`src/rtl/memory_access.sv`:
```
// Memory stage: forwards ALU results, runs one data-memory transaction at a time
// over a req/ack port, formats load/store lanes, and flags misaligned accesses.
module memory_access (
  input  logic        clk_i,
  input  logic        reset_i,
  input  logic        valid_i,
  input  logic [31:0] alu_result_i,
  input  logic [31:0] store_data_i,
  input  logic        mem_read_i,
  input  logic        mem_write_i,
  input  logic [2:0]  funct3_i,
  input  logic [31:0] pcsrc_i,
  input  logic [31:0] offset_i,
  input  logic [1:0]  mem_to_reg_i,
  input  logic [4:0]  rd_i,
  input  logic        reg_write_i,
  output logic        stall_o,
  output logic        dmem_req_o,
  output logic        dmem_we_o,
  output logic [31:0] dmem_addr_o,
  output logic [31:0] dmem_wdata_o,
  output logic [3:0]  dmem_be_o,
  input  logic        dmem_ack_i,
  input  logic [31:0] dmem_rdata_i,
  output logic        valid_o,
  output logic [31:0] data_read_o,
  output logic [31:0] alu_result_o,
  output logic [31:0] pcsrc_o,
  output logic [31:0] offset_o,
  output logic [1:0]  mem_to_reg_o,
  output logic [4:0]  rd_o,
  output logic        reg_write_o,
  output logic        misaligned_o
);

  typedef enum logic {IDLE, BUSY} state_t;

  typedef struct packed {
    logic [31:0] alu_result;
    logic [31:0] pcsrc;
    logic [31:0] offset;
    logic [1:0]  mem_to_reg;
    logic [4:0]  rd;
    logic        reg_write;
  } payload_t;

  typedef struct packed {
    logic        misaligned;
    logic [31:0] data;
    payload_t    pl;
  } wb_t;

  state_t      state_q, state_d;
  logic        accept, issue, bypass, complete;
  logic        is_mem, is_store, misaligned_in;
  logic [3:0]  be_in;
  logic [31:0] wdata_in;

  logic [31:0] req_addr, req_wdata;
  logic [3:0]  req_be;
  logic        req_we;
  logic [2:0]  req_funct3;
  payload_t    req_pl;

  logic        pend_valid_q;
  wb_t         pend_wb_q;
  wb_t         byp_wb, mem_wb, out_wb;
  logic        out_load;
  logic [7:0]  lane_byte;
  logic [15:0] lane_half;
  logic [31:0] load_data;

  // A read+write request is a load, so only pure writes count as stores.
  assign is_mem        = mem_read_i | mem_write_i;
  assign is_store      = mem_write_i & ~mem_read_i;
  assign misaligned_in = is_mem &
                         (((funct3_i[1:0] == 2'b01) & alu_result_i[0]) |
                          (funct3_i[1] & (alu_result_i[1:0] != 2'b00)));

  always_ff @(posedge clk_i or posedge reset_i) begin
    // NOTE: sequential state uses non-blocking assignments so every flop samples pre-edge values.
    if (reset_i) state_q <= IDLE;
    else         state_q <= state_d;
  end

  always_comb begin
    // NOTE: every combinational output gets a default first, so no path can infer a latch.
    state_d  = state_q;
    stall_o  = 1'b0;
    accept   = 1'b0;
    complete = 1'b0;
    case (state_q)
      IDLE: accept = valid_i;
      BUSY: begin
        stall_o  = ~dmem_ack_i;
        complete = dmem_ack_i;
        accept   = valid_i & dmem_ack_i;
        if (dmem_ack_i) state_d = IDLE;
      end
    endcase
    issue  = accept & is_mem & ~misaligned_in;
    bypass = accept & ~issue;
    if (issue) state_d = BUSY;
  end

  always_comb begin
    be_in    = 4'b1111;
    wdata_in = store_data_i;
    if (is_store) begin
      case (funct3_i[1:0])
        2'b00: begin
          be_in    = 4'b0001 << alu_result_i[1:0];
          wdata_in = {4{store_data_i[7:0]}};
        end
        2'b01: begin
          be_in    = 4'b0011 << alu_result_i[1:0];
          wdata_in = {2{store_data_i[15:0]}};
        end
        default: ;
      endcase
    end
  end

  always_comb begin
    byp_wb               = '0;
    byp_wb.misaligned    = misaligned_in;
    byp_wb.pl.alu_result = alu_result_i;
    byp_wb.pl.pcsrc      = pcsrc_i;
    byp_wb.pl.offset     = offset_i;
    byp_wb.pl.mem_to_reg = mem_to_reg_i;
    byp_wb.pl.rd         = rd_i;
    byp_wb.pl.reg_write  = reg_write_i & ~misaligned_in;
  end

  // NOTE: the request holding registers have no reset; the port is gated by BUSY, so stale contents never escape.
  always_ff @(posedge clk_i) begin
    if (issue) begin
      req_addr   <= alu_result_i;
      req_wdata  <= wdata_in;
      req_be     <= is_store ? be_in : 4'b1111;
      req_we     <= is_store;
      req_funct3 <= funct3_i;
      req_pl     <= byp_wb.pl;
    end
  end

  assign dmem_req_o   = (state_q == BUSY);
  assign dmem_we_o    = dmem_req_o & req_we;
  assign dmem_be_o    = dmem_req_o ? req_be : 4'b0000;
  assign dmem_addr_o  = dmem_req_o ? {req_addr[31:2], 2'b00} : 32'h0;
  assign dmem_wdata_o = dmem_req_o ? req_wdata : 32'h0;

  always_comb begin
    case (req_addr[1:0])
      2'b00:   lane_byte = dmem_rdata_i[7:0];
      2'b01:   lane_byte = dmem_rdata_i[15:8];
      2'b10:   lane_byte = dmem_rdata_i[23:16];
      default: lane_byte = dmem_rdata_i[31:24];
    endcase
    lane_half = req_addr[1] ? dmem_rdata_i[31:16] : dmem_rdata_i[15:0];
    case (req_funct3)
      3'b000:  load_data = {{24{lane_byte[7]}}, lane_byte};
      3'b100:  load_data = {24'h0, lane_byte};
      3'b001:  load_data = {{16{lane_half[15]}}, lane_half};
      3'b101:  load_data = {16'h0, lane_half};
      default: load_data = dmem_rdata_i;
    endcase
    mem_wb            = '0;
    mem_wb.data       = req_we ? 32'h0 : load_data;
    mem_wb.pl         = req_pl;
  end

  // A non-memory op accepted on the ack edge is parked one cycle behind the
  // completing transaction; the park slot drains at the first idle input.
  always_comb begin
    out_load = 1'b1;
    out_wb   = byp_wb;
    if (complete)          out_wb = mem_wb;
    else if (pend_valid_q) out_wb = pend_wb_q;
    else if (!bypass)      out_load = 1'b0;
  end

  always_ff @(posedge clk_i or posedge reset_i) begin
    if (reset_i) begin
      pend_valid_q <= 1'b0;
      pend_wb_q    <= '0;
      valid_o      <= 1'b0;
      data_read_o  <= 32'h0;
      alu_result_o <= 32'h0;
      pcsrc_o      <= 32'h0;
      offset_o     <= 32'h0;
      mem_to_reg_o <= 2'b00;
      rd_o         <= 5'd0;
      reg_write_o  <= 1'b0;
      misaligned_o <= 1'b0;
    end else begin
      pend_valid_q <= bypass & (complete | pend_valid_q);
      if (bypass) pend_wb_q <= byp_wb;
      valid_o <= out_load;
      if (out_load) begin
        data_read_o  <= out_wb.data;
        alu_result_o <= out_wb.pl.alu_result;
        pcsrc_o      <= out_wb.pl.pcsrc;
        offset_o     <= out_wb.pl.offset;
        mem_to_reg_o <= out_wb.pl.mem_to_reg;
        rd_o         <= out_wb.pl.rd;
        reg_write_o  <= out_wb.pl.reg_write;
        misaligned_o <= out_wb.misaligned;
      end
    end
  end

endmodule
```
`config.mk`:
```
export PLATFORM = asap7
export DESIGN_NAME = memory_access
export DESIGN_NICKNAME = d
export VERILOG_FILES = /design/src/rtl/memory_access.sv
export SDC_FILE = /design/constraint.sdc
export NUM_CORES = 1
export LEC_CHECK = 0
export BUFFER_PORTS_ARGS = -buffer_cell BUFx2_ASAP7_75t_R
export CORE_AREA = 1 1 34.8 35
export CORNER = WC
export CTS_CLUSTER_DIAMETER = 20
export CTS_CLUSTER_SIZE = 20
export DETAILED_ROUTE_END_ITERATION = 10
export DIE_AREA = 0 0 35.8 36
export PLACE_DENSITY_LB_ADDON = 0.12
export SYNTH_ARGS = -nofsm -noshare
export SYNTH_HDL_FRONTEND = slang
export SYNTH_SLANG_ARGS = --single-unit
```
`constraint.sdc`:
```
# times in ps, capacitances in fF
create_clock -name clk_i -period 3810 [get_ports clk_i]
set_input_delay 762 -clock clk_i [delete_from_list [all_inputs] [get_ports clk_i]]
set_output_delay 762 -clock clk_i [all_outputs]
set_load 10 [all_outputs]
```
=== Yosys cells after proc, flatten, opt, wreduce, memory -nomap -nowiden ===
Index checks and enable logic that the tools add are counted.

* Equality and inequality tests: 6
* Shift-type cells: 2
* Muxes and demuxes: 21
* Bitwise operators: 19
* Reduce and logical (&&, ||, !) cells: 4

{| class="wikitable"
|+ Operator list
! operator !! number
|-
| 137-bit two-way mux || 2
|-
| 32-bit two-way mux || 4
|-
| 32-bit case mux with 4 select lines || 1
|-
| 32-bit case mux with 2 select lines || 1
|-
| 8-bit case mux with 3 select lines || 1
|-
| 16-bit two-way mux || 1
|-
| 1-bit bitwise AND || 11
|-
| 1-bit two-way mux || 8
|-
| 4-bit case mux with 2 select lines || 1
|-
| 3-bit == test (second input constant) || 2
|-
| 1-bit inverter || 5
|-
| 2-bit by 1-bit == test with 1-bit output (second input constant) || 2
|-
| 2-bit zero test || 2
|-
| 4-bit two-way mux || 1
|-
| 1-bit by 2-bit << shifter with 4-bit output (first input constant) || 1
|-
| 2-bit by 2-bit << shifter with 4-bit output (first input constant) || 1
|-
| 3-bit by 1-bit == test with 1-bit output (second input constant) || 1
|-
| 3-bit zero test || 1
|-
| 1-bit bitwise OR || 3
|-
| 2-bit == test (second input constant) || 1
|-
| 1-bit case mux with 2 select lines || 1
|-
| 2-bit nonzero test || 1
|}

* Register bits after elaboration: 389
* Output and inout port bits: 209
* Word-level logic and storage cells: 80

=== Logic depth before layout (Yosys ltp) ===
Gate-level depths: netlist of run 1.

* Depth after elaboration: 11
* Mapped depth: 9
* Depth with buffers taken out: 6

=== Worst setup path after synthesis of run 1 ===
OpenSTA, ideal clock, no wires.

* Path kind: input to output
* From: in dmem_ack_i
* To: out stall_o
* Arrival: 924.3 ps
* Slack: 2123.7 ps
* Cell stages on the path: 3
* Buffers on the path: 2
* Cells stage by stage: BUFx3 BUFx2 NOR2x1

* Longest elaborated chain between the ends: 2

{| class="wikitable"
|+ Ends and longest elaborated chain
! item !! RTL line !! RTL
|-
| start, declared || 23 || <nowiki>input logic dmem_ack_i,</nowiki>
|-
| 1-bit inverter || 95 || <nowiki>stall_o = ~dmem_ack_i;</nowiki>
|-
| 1-bit two-way mux || 92 || <nowiki>case (state_q)</nowiki>
|-
| end, declared || 17 || <nowiki>output logic stall_o,</nowiki>
|}

Every way passes these cells.

=== Worst setup path after layout of run 1 ===
Ends and elaborated chain as after synthesis.

==> results.json, run 1 <==
{
  "outcome": "completed",
  "synth-seq-area-share_pct": 47.60,
  "ctsResizeCount": 0,
  "postCtsSetupBuffers": 0,
  "drive_gt1_share_pct": 36.24,
  "yosysTopAreaCell": "DFFASRHQNx1",
  "hold_path_class": "flop to flop",
  "max_stage_delay_ps": 71,
  "m2Wirelength_um": 3527,
  "fillers": 5290,
  "critPathLaunch": "dmem_ack_i",
  "highest_layer": "M5",
  "wl_m3_um": 3801,
  "grt_pass1_vias": 18991,
  "grt_usage_pct": 7.558,
  "drv_cap": 0,
  "path_cells": "BUFx4 > NOR2x1 > BUFx2",
  "drtIter0Drc": 566,
  "slew_violations": 0,
  "tns_ps": 0,
  "synth_area_per_cell_sq_um": 0.1389,
  "relSlewSlack_pct": 7.264,
  "rsz0062_at_grt": "false",
  "synth_cell_types": 30,
  "syn_area_sq_um": 283.3,
  "crit_required_ps": 3048,
  "hold_viol": 0,
  "cp-end-kind": "output pin",
  "io_pins": 386,
  "max_freq_mhz": 586.8,
  "die_w_um": 35.80,
  "min_from": "req_wdata[22]",
  "firstDrtPassIters": 4,
  "fin_skew_ps": 14.57,
  "wl_m4_um": 732,
  "die_area_sq_um": 1289,
  "die_height_um": 36,
  "clkTransAtPathRegs_ps": 25,
  "root_buffer": "BUFx8",
  "peakVddDrop_v": 0.0002819,
  "drt-total-wl_um": 8364,
  "critPathLaunchType": "primary input",
  "grt_max_degree": 71,
  "ant_nets": 0,
  "gp_congestion": 0.5484,
  "io_buffers": 383,
  "worstPathArrival_ps": 942,
  "synth_top_area_share_pct": 32.78,
  "p_per_area_nw_per_um2": 999.7,
  "syn_to_final_growth_pct": 15.84,
  "dp_hpwl_um": 5322,
  "hold_buffers": 0,
  "r2r_start": "dmem_req_o",
  "htreeDepth": 1,
  "grt_pass1_wl_um": 12110,
  "vias_per_cell": 7.355,
  "yosysWarnings": 1,
  "final_net_count": 2707,
  "cts_max_path_buffers": 3,
  "synthTopCellsByArea": "DFFASRHQNx1 (33%), DFFHQNx1 (15%), OA21x2 (7.1%)",
  "start_util_pct": 24.87,
  "total_power_uw": 328.1,
  "synthCells": 2040,
  "crit_slowest_cell": "BUFx2",
  "antennaDiodeCount": 0,
  "clock-sinks": 389,
  "setup_violations": 0,
  "wire_per_inst_um": 2.924,
  "rows": 125,
  "worstSkewPairLatency_ps": 141,
  "drc": 0,
  "grt_overflow_total": 0,
  "vias": 21034,
  "crit_fanout": 24,
  "worst_pin_slew_ps": 296.8,
  "period_share_pct": 44.73,
  "cts_tree": "built",
  "numCtsBuffers": 23,
  "p_leak_nw": 3246,
  "critPathKind": "primary input to output pin",
  "fp.coreArea_sq_um": 1139,
  "final.min_clock_period_ps": 1704,
  "ys_ff_latch": 389
}
through the flow:
| step | instance area, sq um | hold WS, ps | cells | setup slack, ps | util [%] |
|---|---|---|---|---|---|
| detailed placement | 319.6 | 79.76 | 2818 | 2103 | 28.06 |
| floorplan | 294.0 | 77.14 | 2285 | 1859 | - |
| finish | 328.2 | 80.68 | 2860 | 2106 | 28.81 |
| global route | 328.2 | 82.15 | 2860 | 2099 | 28.81 |
| CTS | 328.2 | 80.91 | 2860 | 2104 | 28.81 |
| global placement | 319.6 | 79.49 | 2818 | 2107 | 28.06 |
flip-flops by register name, indices dropped and copies added (netlist names), 2 cells and up:
| signal | count |
|---|---|
| req_funct3 | 3 |
| rd_o | 5 |
| mem_to_reg_o | 2 |
| pend_wb_q | 105 |
| req_be | 4 |
| mem_wb | 104 |
| offset_o | 32 |
| pcsrc_o | 32 |
| alu_result_o | 32 |
| req_wdata | 32 |
| data_read_o | 32 |
cell usage in the layout, fill, tap and decap left out, drive strengths merged, types with 96 or more instances in the layout:
cell type  count
OA21         197
NOR2          96
AND2         135
AOI21        115
INV          301
DFFHQN       144
TIEHI        245
BUF          455
AO221        124
NAND2        227
OA211        116
DFFASRHQN    245
critical path, delay by kind of cell:
kind          cells  cell delay [ps]
buf+inv           2              134
simple gates      1               38
synthesized netlist by cell type:
library cell    n
BUFx4           1
OAI21x1        25
OA31x2          1
BUFx2         167
OA22x2          1
BUFx6f          3
AND2x4          1
NAND2x1       227
AO221x1       124
NOR2x1         96
AOI21x1       115
TIEHIx1         1
AND3x1          9
BUFx12f         1
DFFASRHQNx1   245
TIELOx1         1
OA21x2        197
DFFHQNx1      144
OR2x2          10
INVx2           1
AND2x2        134
OR4x1           2
AO21x1         54
INVx1         299
OA211x2       116
AO31x2          1
OAI22x1         7
BUFx3          23
AO32x1         31
OR3x1           3
power breakdown:
| group | internal (mW) | leakage [nW] | total [mW] | switching [mW] |
|---|---|---|---|---|
| clock network | 0.0342 | 173 | 0.0690 | 0.0346 |
| logic | 0.0425 | 1990 | 0.123 | 0.0786 |
| registers | 0.119 | 1080 | 0.136 | 0.0159 |
| total | 0.196 | 3250 | 0.328 | 0.129 |
layout make-up:
class	instances	area, sq um	share of cell area [%]
clock buffer	40	8.179	2.492
clock inverter	2	0.4666	0.1422
inverter	300	13.31	4.056
multi-input combinational	1154	120.3	36.64
sequential	389	134.9	41.10
tap	313	9.127	2.781
tie	247	10.80	3.292
timing repair buffer	415	31.19	9.502
metal layers:
metal / global-route usage (%) / vias to the layer above
M1: - / 7495
M2: 18.47 / 12109
M3: 14.52 / 1190
M4: 2.308 / 240
M5: 1.758 / 0
M6: 0 / 0
M7: 0 / -
cell families (layout without fill, tap and decap cells):
kind of cell | after synthesis | count (layout) | synth area share [%]
AOI/OAI and AO/OA | 672 | 672 | 27.53
buffers and inverters | 495 | 757 | 9.926
and+or+nand+nor | 482 | 482 | 14.91
DFF | 389 | 389 | 47.60
other | 2 | 247 | 0.03088
final timing paths:
| check | end | slack [ps] | cells after the start |
|---|---|---|---|
| worst max-delay path | stall_o | 2106 | 3 |
| worst max register to register | offset_o[18] | 2654 | 9 |
| worst min register to register | req_wdata[22] | 81 | 1 |
| min in group asynchronous | pcsrc_o[4] | 649 | 2 |
| worst min-delay path | req_wdata[22] | 81 | 1 |
| max in group asynchronous | pend_wb_q[68] | 2792 | 4 |
(Power assumes the default switching activity.)
==> run 2, diff against run 1 <==
clock period = 1380 ps   (was 3810 ps; I/O delays follow)
==> run 2 against run 1 <==
Sequential power rose to 2.8 times the previous value. Via count shrank 0.18%. Power increased to 2.7 times the previous value. Setup slack got worse by 1700 ps. Sequential share of layout area about the same. Largest power group unchanged. Final cell count unchanged. Clock power increased to 2.7 times the previous value.
==> results.json, run 2 (synthesis gave the netlist of run 1 again) <==
{
  "critPathLaunchType": "primary input",
  "hold_buffers": 0,
  "wl_m4_um": 748,
  "outcome": "completed",
  "wire_per_inst_um": 2.964,
  "fin_skew_ps": 12.86,
  "syn_to_final_growth_pct": 15.91,
  "grt_pass1_vias": 19290,
  "worst_pin_slew_ps": 278.9,
  "final_cell_mix": "BUFx2 (411), INVx1 (296), DFFASRHQNx1 (245), TIEHIx1 (245), NAND2x1 (227)",
  "max_freq_mhz": 1031,
  "ant_nets": 0,
  "die_height_um": 36,
  "cts_tree": "built",
  "start_util_pct": 24.87,
  "grt_max_degree": 107,
  "largest_register": "pend_wb_q",
  "worstSkewPairLatency_ps": 136,
  "hold-worst-slack_ps": 80.53,
  "hold_viol": 0,
  "drv_cap": 0,
  "gp_congestion": 0.5461,
  "crit_slowest_cell": "INVx4",
  "antennaDiodeCount": 0,
  "drc": 0,
  "io_buffers": 383,
  "ctsResizeCount": 0,
  "p_per_area_nw_per_um2": 2737,
  "peakVddDrop_v": 0.0007187,
  "htreeDepth": 1,
  "dp_hpwl_um": 5420,
  "firstDrtPassIters": 4,
  "drtIter0Drc": 534,
  "crit_fanout": 72,
  "critPathKind": "primary input to flop",
  "cp-end-kind": "flop",
  "grt_overflow_total": 0,
  "path_cells": "BUFx4 > OAI21x1 > AO31x2 > AND2x4 > INVx4 > BUFx2 > OA211x2 > AOI21x1",
  "die_w_um": 35.80,
  "drt-total-wl_um": 8478,
  "clock-sinks": 389,
  "crit_required_ps": 1470,
  "cp_num_buf_inv": 3,
  "final_net_count": 2708,
  "wl_m3_um": 3922,
  "period_share_pct": 70.30,
  "vias": 20996,
  "multi_input_area_sq_um": 120.3,
  "ff_latch_area_sq_um": 134.9,
  "setup_violations": 0,
  "max_stage_delay_ps": 139,
  "final_common_cell": "BUFx2",
  "clkTransAtPathRegs_ps": 25,
  "root_buffer": "BUFx8",
  "p_leak_nw": 3253,
  "cts_max_path_buffers": 3,
  "critPathTopFamily": "buffers and inverters",
  "hold_path_class": "flop to flop",
  "postCtsSetupBuffers": 0,
  "grt_pass1_wl_um": 12290,
  "rsz0062_at_grt": "false",
  "m2Wirelength_um": 3486,
  "total_power_uw": 898.8,
  "largest_register_ffs": 105,
  "tns_ps": 0,
  "drive_gt1_share_pct": 36.24,
  "numCtsBuffers": 23,
  "fillers": 5266,
  "io_pins": 386,
  "fp.coreArea_sq_um": 1139,
  "slew_violations": 0,
  "rows": 125,
  "die_area_sq_um": 1289,
  "grt_usage_pct": 7.661,
  "final.min_clock_period_ps": 970.1,
  "relSlewSlack_pct": 12.83,
  "worstPathArrival_ps": 1060,
  "vias_per_cell": 7.341
}
-- run 2: changes by cell type in the layout (fill, tap and decap cells not counted), sizes merged --
cell,delta
BUF,+1
INV,-1
-- run 2: stage by stage --
| stage | util (%) | setup slack (ps) | area, sq um | std cells |
|---|---|---|---|---|
| finish | 28.83 | 409.9 | 328.4 | 2860 |
| global route | 28.83 | 369.3 | 328.4 | 2860 |
| CTS | 28.78 | 388.0 | 327.8 | 2857 |
| detailed placement | 28.03 | 264.2 | 319.3 | 2816 |
| global placement | 28.03 | 270.2 | 319.3 | 2816 |
| floorplan | - | 523.1 | 294.1 | 2285 |
-- run 2: path summary, 6_finish.rpt --
check                         startpoint              end  slack [ps]  depth (start not counted)
min in group asynchronous        reset_i       pcsrc_o[5]         189                          2
setup / recovery              dmem_ack_i     offset_o[24]         410                          8
max in group asynchronous        reset_i  data_read_o[31]         872                          4
hold reg to reg            req_wdata[19]    req_wdata[19]          81                          1
hold / removal             req_wdata[19]    req_wdata[19]          81                          1
setup reg to reg              dmem_req_o     offset_o[24]         492                          7
-- run 2: final cells by class --
class	count	area share, %
tap	313	2.779
tie	247	3.290
timing repair buffer	416	9.594
clock inverter	1	0.09767
sequential	389	41.07
clock buffer	40	2.491
multi-input combinational	1154	36.62
inverter	300	4.062
-- run 2: power breakdown --
part           internal, mW  switching (mW)  total (mW)  leakage [nW]
Clock                0.0937          0.0935       0.187           170
Sequential            0.329          0.0443       0.374          1080
Combinational         0.118           0.217       0.337          2000
-- run 2: worst register-to-register path, stage by stage (launching register included) --
cell         delay, ps
DFFASRHQNx1        130
OAI21x1             42
AO31x2             123
AND2x4             125
INVx4              151
BUFx2              144
OA211x2            108
AOI21x1             20
-- run 2: per-layer routing --
metal | track usage (%) | share of wire, %
M4 | 2.665 | 8.8
M3 | 15.10 | 46
M2 | 17.96 | 41
M5 | 1.761 | 3.7
M7 | 0 | 0.11
M6 | 0 | 0
==> run 3, diff against run 2 <==
ABC_AREA = 1   (was unset)
CORE_AREA = 1 1 35.4 35.6   (was 1 1 34.8 35)
DIE_AREA = 0 0 36.4 36.6   (was 0 0 35.8 36)
clock period = 830 ps   (was 1380 ps; I/O delays follow)
==> run 3 against run 2 <==
Design area up 4.6%. Die area rose by 3.4%. Global-route usage decreased by 0.58 points. Area after synthesis grew 3.8%. Flip-flop and latch count unchanged. First-iteration DRC count shrank 23%. Clock power grew 68%. Synthesized cell count grew 7.0%.
==> results.json, run 3 <==
{
  "grt_pass1_vias": 19393,
  "drv_cap": 0,
  "reg2reg_slack_ps": 277,
  "placed_cells": 3017,
  "synth_ff_type": "DFFASRHQNx1",
  "synth_top_area_share_pct": 31.59,
  "drtIter0Drc": 410,
  "dp_hpwl_um": 5680,
  "hold_viol": 0,
  "vias": 20809,
  "crit_slowest_cell": "BUFx5",
  "final_common_cell": "BUFx2",
  "critPathTopFamily": "buffers and inverters",
  "grt_pass1_wl_um": 11860,
  "wire_per_inst_um": 2.626,
  "async_flop_share_pct": 62.98,
  "gp_congestion": 0.5421,
  "tns_ps": 0,
  "cts_tree": "built",
  "switching_share_pct": 41.40,
  "fin_skew_ps": 16.29,
  "stdcell_area_sq_um": 343.4,
  "ctsResizeCount": 0,
  "vias_per_cell": 6.805,
  "final_net_count": 2901,
  "grt_overflow_total": 0,
  "worstSkewPairLatency_ps": 141,
  "max_freq_mhz": 1406,
  "drt-total-wl_um": 8029,
  "final.min_clock_period_ps": 711.2,
  "p_clk_share_pct": 20.2,
  "post_dp_cell_area_sq_um": 334.8,
  "syn_to_final_growth_pct": 16.79,
  "yosysWarnings": 1,
  "clkTransAtPathRegs_ps": 24,
  "peakVddDrop_v": 0.001234,
  "ys_ff_latch": 389,
  "cp_num_buf_inv": 2,
  "synthTopCellsByArea": "DFFASRHQNx1 (32%), DFFHQNx1 (14%), NOR2x1 (11%)",
  "firstDrtPassIters": 3,
  "critPathLaunchType": "flop",
  "combPwrFrac_pct": 39.1,
  "die_w_um": 36.40,
  "min_to": "req_funct3[2]",
  "instances_no_fill": 3058,
  "crit_required_ps": 664,
  "hold_buffers": 0,
  "fp.coreArea_sq_um": 1178,
  "max_stage_delay_ps": 125,
  "rr_endpoint": "misaligned_o",
  "min_path_cells": 2,
  "start_util_pct": 24.97,
  "rsz0062_at_grt": "false",
  "cts_max_path_buffers": 3,
  "r2r_start": "dmem_req_o",
  "p_sw_uw": 643.5,
  "hold-worst-slack_ps": 58.39,
  "die_height_um": 36.60,
  "rows": 127,
  "crit_fanout": 50,
  "largest_register": "pend_wb_q",
  "drc": 0,
  "synth_area_per_cell_sq_um": 0.1347,
  "relSlewSlack_pct": 21.16,
  "htreeDepth": 1,
  "die_area_sq_um": 1332,
  "synth_commonest_cells": "NOR2x1 (383), AO21x1 (356), DFFASRHQNx1 (245), NAND2x1 (230), OAI21x1 (192)",
  "cp-end-kind": "output pin",
  "antennaDiodeCount": 0,
  "yosysTopAreaCell": "DFFASRHQNx1",
  "io_pins": 386,
  "slew_violations": 0,
  "p_per_area_nw_per_um2": 4528,
  "synth_cell_types": 24,
  "worstPathArrival_ps": 545,
  "p_leak_nw": 3430,
  "numCtsBuffers": 23,
  "p_int_uw": 907.6,
  "largest_register_ffs": 105,
  "pwr-share-seq_pct": 40.6,
  "hold_path_class": "primary input to flop",
  "postCtsSetupBuffers": 0,
  "io_buffers": 383,
  "worst_pin_slew_ps": 252.3,
  "grt_usage_pct": 7.078,
  "root_buffer": "BUFx8",
  "grt_max_degree": 72,
  "yosysMostFrequentCell": "NOR2x1",
  "drive_gt1_share_pct": 24.60,
  "period_share_pct": 85.69,
  "ant_nets": 0,
  "syn_area_sq_um": 294.0,
  "final_cell_mix": "BUFx2 (428), NOR2x1 (383), AO21x1 (356), DFFASRHQNx1 (245), TIEHIx1 (245)",
  "min_from": "funct3_i[2]",
  "outcome": "completed",
  "critPathKind": "flop to output pin",
  "setup_violations": 0,
  "synth-seq-area-share_pct": 45.87,
  "clock-sinks": 389,
  "synthCells": 2182,
  "total_power_mw": 1.555,
  "path_cells": "BUFx5 > NOR2x1 > BUFx2",
  "r2r_cells": 7
}
## run 3: changes by cell type after synthesis, sizes merged, moves of 16 or more
cell / delta
NOR2: +287
OA21: -61
AO21: +302
AO221: -124
AND2: -82
AOI21: -84
AO32: -31
BUF: -31
INV: -123
OA211: -116
OAI21: +167
NOR3: +16
NAND3: +17
## run 3: cell families (layout without fill, tap and decap cells)
| logic type | after synthesis | after routing | share of synthesized area, % |
|---|---|---|---|
| other | 2 | 247 | 0.02975 |
| DFF | 389 | 389 | 45.87 |
| AOI/OAI and AO/OA | 736 | 736 | 25.17 |
| and+or+nand+nor | 714 | 714 | 22.10 |
| buffers and inverters | 341 | 654 | 6.824 |
## run 3: worst max-delay path by stage
stage | from | slack [ps] | cells after the start | endpoint
2_1_floorplan | reset_i | 83 | 1 | alu_result_o[0]
3_3_place_gp | alu_result_i[0] | 135 | 9 | misaligned_o
3_5_place_dp | alu_result_i[0] | 132 | 9 | misaligned_o
4_1_cts | dmem_req_o | 105 | 3 | dmem_addr_o[25]
5_1_grt | dmem_req_o | 87 | 3 | dmem_addr_o[16]
6_report | dmem_req_o | 119 | 3 | dmem_addr_o[24]
## run 3: final cells by class
class / count / area [sq um]
fillers: 5578 / 834.3
multi-input cells: 1450 / 139.0
flip-flops and latches: 389 / 134.9
repair buffers: 436 / 32.95
tie cells: 247 / 10.80
well taps: 318 / 9.273
clock buffers: 39 / 8.106
inverters: 177 / 7.873
clock inverters: 2 / 0.4666
## run 3: through the flow
step	setup slack [ps]	utilization, %
final	118.8	29.16
after global routing	87.23	29.16
after CTS	105.1	29.16
after detailed placement	131.8	28.43
after global placement	135.5	28.43
after floorplan	83.15	-
## run 3: power groups by stage
stage	Sequential [mW]	Combinational (mW)	Clock, mW
finish	0.632	0.609	0.314
floorplan	0.631	0.505	0
global route	0.639	0.638	0.337
detailed placement	0.643	0.614	0
CTS	0.633	0.616	0.324
global placement	0.641	0.612	0
## run 3: per-layer routing
| metal | global-route usage [%] | vias up | wire length, um |
|---|---|---|---|
| M2 | 17.36 | 11824 | 3459 |
| M5 | 1.427 | 2 | 245 |
| M7 | 0 | - | 0 |
| M1 | - | 7857 | - |
| M4 | 2.276 | 214 | 674 |
| M3 | 13.62 | 912 | 3650 |
| M6 | 0 | 0 | 0 |
## run 3: worst register-to-register path, stage delays in order (launching register included)
cell and delay [ps]:
DFFASRHQNx1 121, OA21x2 60, OAI21x1 24, BUFx5 74, BUFx2 135, AND2x2 72
NAND2x1 17, NAND2x1 19
